File: config.mk
export PLATFORM = asap7
export DESIGN_NAME = layer_mixer
export DESIGN_NICKNAME = d
export VERILOG_FILES = /design/src/rtl/mixer_pkg.sv /design/src/rtl/mixer_stage.sv /design/src/rtl/layer_mixer.sv
export SDC_FILE = /design/constraint.sdc
export NUM_CORES = 1
export LEC_CHECK = 0
export ABC_AREA = 1
export BUFFER_PORTS_ARGS = -buffer_cell BUFx2_ASAP7_75t_R
export CAP_MARGIN = 15
export CORE_ASPECT_RATIO = 1.75
export CORE_MARGIN = 1.2
export CORE_UTILIZATION = 34
export CORNER = TC
export CTS_CLUSTER_SIZE = 24
export DETAILED_ROUTE_END_ITERATION = 8
export PLACE_DENSITY = 0.52
export SLEW_MARGIN = 20
export SYNTH_ARGS = -nofsm -noshare
export SYNTH_HDL_FRONTEND = slang
export SYNTH_HIERARCHICAL = 1
export SYNTH_MINIMUM_KEEP_SIZE = 0
export SYNTH_SLANG_ARGS = --single-unit
File: constraint.sdc
# times in ps, capacitances in fF
create_clock -name clk -period 395 [get_ports clk]
set_clock_uncertainty 10 [all_clocks]
set_input_delay 19.75 -clock clk [delete_from_list [all_inputs] [get_ports clk]]
set_output_delay 19.75 -clock clk [all_outputs]
set_load 1 [all_outputs]
File: src/rtl/mixer_pkg.sv
// mixer_pkg: shared types and constants for the layer mixer.
//   blend_mode_t : per-layer blend mode encoding
//   pixel_t      : {r,g,b} pixel at the default channel width
//   DEF_CW       : default bits per colour channel
//   mode_enabled : true for the modes that draw something (over, add)
package mixer_pkg;

    localparam int DEF_CW = 4;

    typedef enum logic [1:0] {
        MODE_OFF  = 2'b00,
        MODE_OVER = 2'b01,
        MODE_ADD  = 2'b10,
        MODE_RSVD = 2'b11
    } blend_mode_t;

    typedef struct packed {
        logic [DEF_CW-1:0] r;
        logic [DEF_CW-1:0] g;
        logic [DEF_CW-1:0] b;
    } pixel_t;

    function automatic logic mode_enabled(input logic [1:0] mode);
        return (mode == MODE_OVER) || (mode == MODE_ADD);
    endfunction

endpackage

File: src/rtl/mixer_stage.sv
// mixer_stage: one layer-apply pipeline stage.
//   clk, rst_n, ce                 : clock, async active-low reset, pixel enable
//   valid_d, hsync_d, vsync_d      : timing from the previous stage
//   acc_d, cnt_d                   : accumulated {R,G,B} and opaque-hit count
//   lay_d, alpha_d, mode           : this stage's layer colour, alpha, blend mode
//   valid_q, hsync_q, vsync_q      : registered timing
//   acc_q, cnt_q                   : registered blend result and hit count
module mixer_stage
    import mixer_pkg::*;
#(
    parameter int   CW        = DEF_CW,
    parameter int   LAYER_IDX = 0,
    parameter logic SYNC_IDLE = 1'b1
) (
    input  logic          clk,
    input  logic          rst_n,
    input  logic          ce,
    input  logic          valid_d,
    input  logic          hsync_d,
    input  logic          vsync_d,
    input  logic [3*CW-1:0] acc_d,
    input  logic [1:0]    cnt_d,
    input  logic [3*CW-1:0] lay_d,
    input  logic          alpha_d,
    input  logic [1:0]    mode,
    output logic          valid_q,
    output logic          hsync_q,
    output logic          vsync_q,
    output logic [3*CW-1:0] acc_q,
    output logic [1:0]    cnt_q
);

    // Layer 0 is the base layer and never contributes to collisions.
    localparam logic COUNTS_HITS = (LAYER_IDX != 32'sd0);

    logic [3*CW-1:0] blend_s;
    logic            hit_s;
    logic [1:0]      cnt_nxt_s;

    // Per-channel add clamped at full scale via a one-bit-wider sum.
    function automatic logic [CW-1:0] sat_add(input logic [CW-1:0] x, input logic [CW-1:0] y);
        logic [CW:0] sum;
        sum = {1'b0, x} + {1'b0, y};
        if (sum[CW]) begin
            return {CW{1'b1}};
        end else begin
            return sum[CW-1:0];
        end
    endfunction

    // Blend this layer onto the accumulator.
    always_comb begin
        blend_s = acc_d;
        case (blend_mode_t'(mode))
            MODE_OVER: begin
                if (alpha_d) begin
                    blend_s = lay_d;
                end else begin
                    blend_s = acc_d;
                end
            end
            MODE_ADD: begin
                if (alpha_d) begin
                    for (int c = 0; c < 3; c++) begin
                        blend_s[c*CW +: CW] = sat_add(acc_d[c*CW +: CW], lay_d[c*CW +: CW]);
                    end
                end else begin
                    blend_s = acc_d;
                end
            end
            default: blend_s = acc_d;
        endcase
    end

    // Opaque-hit counter, saturating at 3.
    always_comb begin
        hit_s = COUNTS_HITS && alpha_d && mode_enabled(mode);
        if (hit_s && (cnt_d != 2'b11)) begin
            cnt_nxt_s = cnt_d + 2'b01;
        end else begin
            cnt_nxt_s = cnt_d;
        end
    end

    // Stage register; blanked colour when the pixel is not valid.
    always_ff @(posedge clk or negedge rst_n) begin
        if (!rst_n) begin
            valid_q <= 1'b0;
            hsync_q <= SYNC_IDLE;
            vsync_q <= SYNC_IDLE;
            acc_q   <= {(3*CW){1'b0}};
            cnt_q   <= 2'b00;
        end else if (ce) begin
            valid_q <= valid_d;
            hsync_q <= hsync_d;
            vsync_q <= vsync_d;
            acc_q   <= valid_d ? blend_s : {(3*CW){1'b0}};
            cnt_q   <= cnt_nxt_s;
        end
    end

endmodule

File: src/rtl/layer_mixer.sv
// layer_mixer: composites NUM_LAYERS 1-bit-alpha layers over a background.
//   clk, rst_n, pix_ce              : clock, async active-low reset, pixel enable
//   valid_i, hsync_i, vsync_i       : raw timing in
//   r_i, g_i, b_i, a_i, mode_i      : per-layer colour, alpha and blend mode
//   bg_i                            : background {R,G,B}
//   r_o, g_o, b_o                   : composited pixel (0 when not valid)
//   valid_o, hsync_o, vsync_o       : timing aligned to the pixel
//   collision_o                     : collision seen during the previous frame
//   frame_o                         : one-clk pulse at the output frame boundary
// Latency is NUM_LAYERS+1 enabled cycles: one input stage plus one per layer.
// Both syncs share the polarity selected by VS_ACTIVE_LOW.
module layer_mixer
    import mixer_pkg::*;
#(
    parameter int NUM_LAYERS    = 4,
    parameter int CW            = DEF_CW,
    parameter int VS_ACTIVE_LOW = 1
) (
    input  logic                     clk,
    input  logic                     rst_n,
    input  logic                     pix_ce,
    input  logic                     valid_i,
    input  logic                     hsync_i,
    input  logic                     vsync_i,
    input  logic [NUM_LAYERS*CW-1:0] r_i,
    input  logic [NUM_LAYERS*CW-1:0] g_i,
    input  logic [NUM_LAYERS*CW-1:0] b_i,
    input  logic [NUM_LAYERS-1:0]    a_i,
    input  logic [2*NUM_LAYERS-1:0]  mode_i,
    input  logic [3*CW-1:0]          bg_i,
    output logic [CW-1:0]            r_o,
    output logic [CW-1:0]            g_o,
    output logic [CW-1:0]            b_o,
    output logic                     valid_o,
    output logic                     hsync_o,
    output logic                     vsync_o,
    output logic                     collision_o,
    output logic                     frame_o
);

    localparam logic SYNC_IDLE = (VS_ACTIVE_LOW != 32'sd0) ? 1'b1 : 1'b0;
    localparam int   LW        = 3*CW + 1;   // {alpha, R, G, B}

    // Stage chain: index 0 is the input register, index k the output of stage k.
    logic            v_s   [0:NUM_LAYERS];
    logic            hs_s  [0:NUM_LAYERS];
    logic            vs_s  [0:NUM_LAYERS];
    logic [3*CW-1:0] acc_s [0:NUM_LAYERS];
    logic [1:0]      cnt_s [0:NUM_LAYERS];

    logic            valid0_r, hs0_r, vs0_r;
    logic [3*CW-1:0] acc0_r;
    logic [2*NUM_LAYERS-1:0] mode_sh_r;
    logic            vs_start_in_s, vs_start_out_s, hit_out_s;
    logic            frame_r, collision_r, coll_acc_r;

    assign vs_start_in_s  = (vsync_i != SYNC_IDLE) && (vs0_r == SYNC_IDLE);
    assign vs_start_out_s = (vs_s[NUM_LAYERS-1] != SYNC_IDLE) && (vs_s[NUM_LAYERS] == SYNC_IDLE);
    assign hit_out_s      = v_s[NUM_LAYERS] && cnt_s[NUM_LAYERS][1];

    // Input stage; the mode shadow only moves at the input-side vsync start.
    always_ff @(posedge clk or negedge rst_n) begin
        if (!rst_n) begin
            valid0_r  <= 1'b0;
            hs0_r     <= SYNC_IDLE;
            vs0_r     <= SYNC_IDLE;
            acc0_r    <= {(3*CW){1'b0}};
            mode_sh_r <= {(2*NUM_LAYERS){1'b0}};
        end else if (pix_ce) begin
            valid0_r <= valid_i;
            hs0_r    <= hsync_i;
            vs0_r    <= vsync_i;
            acc0_r   <= bg_i;
            if (vs_start_in_s) begin
                mode_sh_r <= mode_i;
            end
        end
    end

    assign v_s[0]   = valid0_r;
    assign hs_s[0]  = hs0_r;
    assign vs_s[0]  = vs0_r;
    assign acc_s[0] = acc0_r;
    assign cnt_s[0] = 2'b00;

    for (genvar j = 0; j < NUM_LAYERS; j++) begin : g_layer
        // Layer j rides a delay line of j+1 registers so it meets its pixel at stage j+1.
        logic [LW-1:0] dly_r [0:j];

        // Delay line for this layer's colour and alpha.
        always_ff @(posedge clk or negedge rst_n) begin
            if (!rst_n) begin
                for (int i = 0; i <= j; i++) begin
                    dly_r[i] <= {LW{1'b0}};
                end
            end else if (pix_ce) begin
                dly_r[0] <= {a_i[j], r_i[j*CW +: CW], g_i[j*CW +: CW], b_i[j*CW +: CW]};
                for (int i = 1; i <= j; i++) begin
                    dly_r[i] <= dly_r[i-1];
                end
            end
        end

        mixer_stage #(
            .CW        (CW),
            .LAYER_IDX (j),
            .SYNC_IDLE (SYNC_IDLE)
        ) u_stage (
            .clk     (clk),
            .rst_n   (rst_n),
            .ce      (pix_ce),
            .valid_d (v_s[j]),
            .hsync_d (hs_s[j]),
            .vsync_d (vs_s[j]),
            .acc_d   (acc_s[j]),
            .cnt_d   (cnt_s[j]),
            .lay_d   (dly_r[j][3*CW-1:0]),
            .alpha_d (dly_r[j][3*CW]),
            .mode    (mode_sh_r[2*j +: 2]),
            .valid_q (v_s[j+1]),
            .hsync_q (hs_s[j+1]),
            .vsync_q (vs_s[j+1]),
            .acc_q   (acc_s[j+1]),
            .cnt_q   (cnt_s[j+1])
        );
    end

    // Frame pulse and collision bookkeeping; a set wins over a same-cycle clear.
    always_ff @(posedge clk or negedge rst_n) begin
        if (!rst_n) begin
            frame_r     <= 1'b0;
            collision_r <= 1'b0;
            coll_acc_r  <= 1'b0;
        end else begin
            frame_r <= pix_ce && vs_start_out_s;
            if (pix_ce) begin
                if (vs_start_out_s) begin
                    collision_r <= coll_acc_r;
                end
                if (hit_out_s) begin
                    coll_acc_r <= 1'b1;
                end else if (vs_start_out_s) begin
                    coll_acc_r <= 1'b0;
                end
            end
        end
    end

    assign r_o         = acc_s[NUM_LAYERS][3*CW-1:2*CW];
    assign g_o         = acc_s[NUM_LAYERS][2*CW-1:CW];
    assign b_o         = acc_s[NUM_LAYERS][CW-1:0];
    assign valid_o     = v_s[NUM_LAYERS];
    assign hsync_o     = hs_s[NUM_LAYERS];
    assign vsync_o     = vs_s[NUM_LAYERS];
    assign collision_o = collision_r;
    assign frame_o     = frame_r;

endmodule

==> results.txt, run 1 <==
- Final setup violating endpoints: 0
- Setup repair after global routing left no endpoint under its margin.
- Dividing the detail-routed wire length by the instance count gives 1.80 µm.
- The critical path is of the flop to flop type.
- The final critical path takes up 79.4% of the cycle.
* Warnings, synthesis: 36
- For this run, the post-layout net count is 2,222.
* Total congestion overflow after global routing: 0
- Num ports: 95
- Detailed router's first-iteration violation count: 216
- Number of DRC violations after detailed routing: 0
- Overall power consumption after layout is estimated at 1.80 mW.
- Routability-driven placement congestion ratio: 0.558
* Maximum clock frequency: 3.19 GHz
- The path class of the tightest hold or removal check is input pin to async pin.
- Counting the buffers created by CTS gives 14.
- Number of detailed-route iterations in the first pass: 4
- In this run the number of H-tree levels came out at 1.
- Area after DPL: between 200 and 250 µm²
* Instance count of the mapped netlist: around 1,500
* Core region area: 582 µm²
- Number of cells after detailed placement: 2,048
* Final Hold Violating Endpoints: 0
* Pin count of the biggest net entering global routing: between 60 and 70
* Area added between synthesis and finish: 24.0%
- Time the worst path needs with I/O delays and setup: 314 ps
- Insertion delay to the later sink of the worst-skew pair: 86 ps
* Most frequent standard cell in the layout excluding fill and tap cells: BUFx2
* Final critical-path setup slack: 81.5 ps
- Final standard cell count with taps included and fillers excluded: 2,376
- Placed wire-length estimate after detailed placement: around 3100 µm
- Summing every instance area after synthesis gives 200 µm².
- Buffer type at the clock tree root: BUFx8
- Fin Setup TNS: 0 ps
- The floorplan step defined a die boundary enclosing between 700 and 800 µm².
* Worst slew pin tran: 183 ps
* Largest buffer count on any clock path: 3
- In the routed layout, each cell is associated on average with a via count of 5.74.
- TritonCTS built the clock tree.
- First-pass GRT wire length: 6870 µm
- After clock tree synthesis, the clock-pin slew on the worst setup and hold paths is 17 ps.
- Global router's overall resource usage: 7.34%
- Leaving out fill and tap cells, the most frequent cells in the layout are 398 x BUFx2, 284 x INVx1, 252 x NOR2x1, 223 x DFFASRHQNx1, 223 x TIEHIx1.
- The routed layout has 13,600 vias.
- The initialized floorplan defines 118 standard-cell rows.
- Power density cells: 7240 mW/mm²
- The count of nets left with antenna violations once routing finished came out at 0.
- Arr. time, crit path: 365 ps
- Initial Util: 34.4%
* Max-capacitance violation count: 0
- Max IR drop VDD: ~2800 µV
* Aggregate routed wire length: 4270 µm
- The worst setup path is launched from a flop.
- For this design, the sink count on the clock tree is 223.
- Required time of the critical path: about 450 ps
- In this run the tool buffered the top-level ports with 94 buffer cells.
- Averaged over all synthesized cells, the footprint is 0.130 µm².
- Of all nets on the critical path, the largest fanout is 10.
- Post-CTS Setup Inserts: 0
- Before CTS, the worst setup slack after placement is 82.0 ps.
* Cell area after layout: 248 µm²
* Number of global-route vias before repair: 13,700
* Horizontal die dimension: 20.7 µm
- In this run the vertical extent of the chip is between 30 and 40 µm.
- 0 antenna diodes ended up in the layout.
* Result of the run: finished clean
- Pins over their slew limit: 0
- Proportion of layout cells with a drive suffix above 1: between 20% and 30%
* Slew headroom: between 40% and 50%
- Crit. End Element: flop
- For this design the static power due to leakage is about 160 nW.
- The setup check on the worst reg-to-reg path leaves a slack of slightly above 80 ps.
## sequential cells by signal (all words and copies together), names as in the netlist
name	cells
g_layer.u_stage/cnt_q	7
g_layer.u_stage/acc_q	48
vs0_r	1
frame_o	1
coll_acc_r	1
g_layer.dly_r	130
valid0_r	1
g_layer.u_stage/valid_q	4
mode_sh_r	8
g_layer.u_stage/vsync_q	4
acc0_r	12
g_layer.u_stage/hsync_q	4
collision_o	1
hs0_r	1
## worst paths after layout
path | start | endpoint | cells after the start
setup / recovery | mode_sh_r[1] | g_layer[0].u_stage/acc_q[5] | 9
hold / removal | rst_n | g_layer[1].dly_r[13] | 5
setup reg to reg | mode_sh_r[1] | g_layer[0].u_stage/acc_q[5] | 9
hold reg to reg | g_layer[1].u_stage/acc_q[1] | g_layer[1].u_stage/acc_q[1] | 1
max in group asynchronous | rst_n | g_layer[0].u_stage/hsync_q | 5
min in group clk | r_i[12] | g_layer[3].dly_r[47] | 6
## worst max-delay path, stage by stage (launching register included)
cell,delay (ps)
DFFASRHQNx1,57
INVx1,27
INVx3,17
NOR2x2,36
INVx5,25
OR3x1,44
OR2x2,31
NAND2x1,15
OAI21x1,15
NAND2x2,12
## cell type report
type,count,area (µm²)
repair buffers,418,31.3
flip-flops and latches,223,84.5
inverters,294,13.1
clock buffers,21,5.34
clock inverters,2,0.204
well taps,236,6.88
multi-input cells,957,97.0
fillers,3029,333
tie cells,225,9.84
## layer usage
layer	track usage [%]	wire, µm	up-vias
M2	13.0	1350	7597
M6	0	0	0
M7	0	0	-
M5	1.15	76	0
M1	-	-	5665
M3	19.6	2680	325
M4	1.02	159	57
## what timing repair did
action | in CTS | in global routing
setup endpoints to repair | 0 | 0
endpoints found under the hold margin | 160 | 0
hold buffers | 305 | 0
## where the power goes
group	total [mW]	internal [mW]	switching, mW
Sequential	0.640	0.595	0.0443
Clock	0.524	0.285	0.239
Combinational	0.634	0.249	0.385
## through the flow
stage / hold slack, ps / util (%)
after CTS: 1.37 / 42.7
after global routing: 1.63 / 42.7
final: 1.91 / 42.7
after global placement: 26.9 / 37.9
after detailed placement: 27.2 / 37.9
after floorplan: -16.9 / -
Power figures use the tool's default switching activity.
==> run 2: changes to the inputs <==
--- a/config.mk
+++ b/config.mk
@@ -14,7 +14,7 @@
 export CORNER = TC
 export CTS_CLUSTER_SIZE = 24
 export DETAILED_ROUTE_END_ITERATION = 8
-export PLACE_DENSITY = 0.52
+export PLACE_DENSITY = 0.54
 export SLEW_MARGIN = 20
 export SYNTH_ARGS = -nofsm -noshare
 export SYNTH_HDL_FRONTEND = slang
==> constraint.sdc (replaced) <==
# times in ps, capacitances in fF
create_clock -name clk -period 271 [get_ports clk]
set_clock_uncertainty 10 [all_clocks]
set_input_delay 13.55 -clock clk [delete_from_list [all_inputs] [get_ports clk]]
set_output_delay 13.55 -clock clk [all_outputs]
set_load 1 [all_outputs]
==> results.txt, run 2 (synthesized netlist as in run 1, its figures left out) <==
- The clock insertion delay at the later pin of the skew report is 84 ps (-2 ps).
* Maximum clock frequency: 3.75 GHz (+17%)
* GR Util M4: 1.02% (-0.0054 points)
- CP bufs+invs: 3 (unchanged)
- Initial Util: 34.4% (unchanged)
- The data arrival time of the critical path was 322 ps (-44 ps).
- CTS sink cnt: 223 (unchanged)
- Number of DRC violations after detailed routing: 0 (unchanged)
* Routability-driven placement congestion ratio: 0.567 (+1.6%)
- Global router's overall resource usage: 7.37% (+0.024 points)
* FP Rows: 118 (unchanged)
* Slowest stage cell, crit path: DFFASRHQNx1
- Final critical-path setup slack: 4.05 ps (-77.4 ps)
- The floorplan die width is 20.7 µm (unchanged).
* Global-route M3 utilization: 19.6% (+0.066 points)
- The register-to-register path setup slack came to 4 ps (-77 ps).
* Max IR drop VDD: 3860 µV (+36%)
- The first-pass GRT wire length is 6920 µm (+0.73%).
* Time the worst path needs with I/O delays and setup: 267 ps (-46.6 ps)
- The worst setup path is captured at a flop.
- The data required time at the worst endpoint came to 326 ps (-121 ps).
- The number of antenna cells inserted was 0 (unchanged).
* Aggregate routed wire length: 4280 µm (+0.35%)
* Total congestion overflow after global routing: 0 (unchanged)
- The count of final setup violators is 0 (unchanged).
- The area of the die was 716 µm² (unchanged).
- Worst slew pin tran: 148 ps (-34.7 ps)
- The run finished with clean final reports.
- Placed wire-length estimate after detailed placement: 3280 µm (+4.7%)
- In this run the most critical hold path is launched from g_i[4].
- The global routing usage on M2 came to 12.8% (-0.20 points).
- Relative to the synthesized area, the layout overhead comes to 30.3%.
- The core area is 582 µm² (unchanged).
- Largest buffer count on any clock path: 3 (unchanged)
- The maximum level of the CTS H-tree was 1 (unchanged).
* Number of buffers inserted during clock tree synthesis: 14 (unchanged)
- The count of endpoints failing hold in the final timing report was 0 (unchanged).
* Buffer type at the clock tree root: BUFx8
* Number of detailed-route iterations in the first pass: 4 (unchanged)
* Worst-case reg-to-reg path depth: 9 (unchanged)
- Worst min path class: input pin to flop
- Ordered list of cells on the worst path: INVx2 -> INVx3 -> NOR2x2 -> INVx5 -> OR3x1 -> OR2x2 -> NAND2x1 -> OAI21x1 -> NAND2x2
- The largest stage delay on the critical path is 62 ps (+5 ps).
- In the layout the commonest cells are 397 x BUFx2, 253 x INVx1, 250 x NOR2x1, 223 x DFFASRHQNx1, 223 x TIEHIx1.
* Ratio of routed vias to standard cells: 5.63 (-1.9%)
- CTS tree: built
- Clock slew seen by the registers of the worst setup and hold paths: 20 ps (+3 ps)
* Proportion of layout cells with a drive suffix above 1: 31.7% (+5.8 points)
- The worst slack after detailed placement is -12.9 ps (-95.0 ps).
- The setup path with the least slack is of type flop to flop.
- The final design instance area without fill was 261 µm² (+5.1%).
* Input/output buffers: 94 (unchanged)
- The via count of the first global-routing pass came to 14,300 (+3.7%).
* Most congested layer reported by global routing: M3
- Counting flops per register, the top entry is g_layer.dly_r.
- The die span in y was 34.5 µm (unchanged).
- Power density cells: 10,400 mW/mm² (+43%)
- Critical register-to-register path endpoint: g_layer[0].u_stage/acc_q[5]
* Crit path max fanout: 6 (-4)
- Worst Hold Path EP: g_layer[1].dly_r[17]
- Levels on crit path: 9 (unchanged)
- The maximum number of pins on one net before global-route repair came to 57 (-17%).
* Worst hold path stage count: 6
* RSZ-0062 raised after global routing: true
- Max-capacitance violation count: 0 (unchanged)
- Fin Setup TNS: 0 ps (unchanged)
* Num ports: 95 (unchanged)
- The initial DRC count came to 202 (-6.5%).
- The detailed-route via count came to 14,100 (+3.5%).
- Critical register-to-register path startpoint: mode_sh_r[1]
- The library cell used most frequently in the layout, excluding fill and tap cells, is BUFx2.
- Pins over their slew limit: 0 (unchanged)
- The static leakage is 185 nW (+12%).
- The count of nets left with antenna violations after detail routing is 0 (unchanged).
- Average wire per cell in the routed design: 1.71 µm (-4.9%)
- Area after DPL: 232 µm² (+5.2%)
- Grouping stages by cell kind, the critical path spends the most delay in simple AND/OR/NAND/NOR gates.
- Nets: 2,353 (+5.9%)
- The largest registers in the layout are g_layer.dly_r: 130 flops, g_layer.u_stage/acc_q: 48 flops, acc0_r: 12 flops.
- Crit share post-route: 98.5% (+19 points)
* Slew headroom: 53.7% (+11 points)
- The worst setup path is launched from a flop.
- Flip-flop count of the largest register, all copies and words added: 130 (unchanged)
- The share of the core filled with cells was 44.9% (+2.2 points).
## run 2: cell types whose count changed in the layout (fill, tap and decap cells not counted), sizes merged
cell / before / now
BUF: 439 / 567
INV: 296 / 299
## run 2: area by class of cell
| type | count | area (µm²) |
|---|---|---|
| fillers | 3046 | 321 |
| flip-flops and latches | 223 | 84.5 |
| well taps | 236 | 6.88 |
| clock inverters | 5 | 0.510 |
| multi-input cells | 957 | 97.3 |
| clock buffers | 18 | 4.80 |
| repair buffers | 549 | 43.6 |
| tie cells | 225 | 9.84 |
| inverters | 294 | 13.6 |
## run 2: how the worst max path moves through the flow
stage,start,to,slack (ps)
after global routing,g_layer[0].dly_r[4],g_layer[0].u_stage/acc_q[5],-9
final,mode_sh_r[1],g_layer[0].u_stage/acc_q[5],4
after CTS,mode_sh_r[2],g_layer[1].u_stage/acc_q[1],0.2
after floorplan,mode_sh_r[1],g_layer[0].u_stage/acc_q[5],-9
after global placement,g_layer[0].dly_r[4],g_layer[0].u_stage/acc_q[5],-15
after detailed placement,g_layer[0].dly_r[4],g_layer[0].u_stage/acc_q[5],-13
## run 2: per-stage QoR
| step | hold WS (ps) | instances | power [mW] |
|---|---|---|---|
| finish | 5.47 | 2507 | 2.71 |
| detailed placement | 15.1 | 2168 | 1.89 |
| global route | 0.678 | 2507 | 2.81 |
| CTS | 0.437 | 2498 | 2.72 |
| floorplan | -23.1 | 1755 | 1.67 |
| global placement | 14.7 | 2168 | 1.88 |
## run 2: where the power goes
part / switching, mW / internal [mW]
combinational: 0.585 / 0.449
clock: 0.357 / 0.382
sequential: 0.0651 / 0.868
## run 2: worst min-delay path, delay by kind of cell
| family | cells | cell delay (ps) |
|---|---|---|
| buf+inv | 5 | 83 |
| compound gates | 1 | 18 |
## run 2: per-layer routing
layer | wire length (µm) | up-vias | share of wire [%]
M2 | 1330 | 7823 | 31
M1 | - | 5927 | -
M7 | 0 | - | 0
M6 | 0 | 0 | 0
M4 | 138 | 69 | 3.2
M3 | 2710 | 307 | 63
M5 | 106 | 0 | 2.5
## run 2: repair_timing
item / CTS / global route
setup endpoints to repair: 7 / 35
hold buffers: 305 / 0
pin swaps: 4 / 9
endpoints found under the hold margin: 317 / 0
setup buffers: 2 / 9
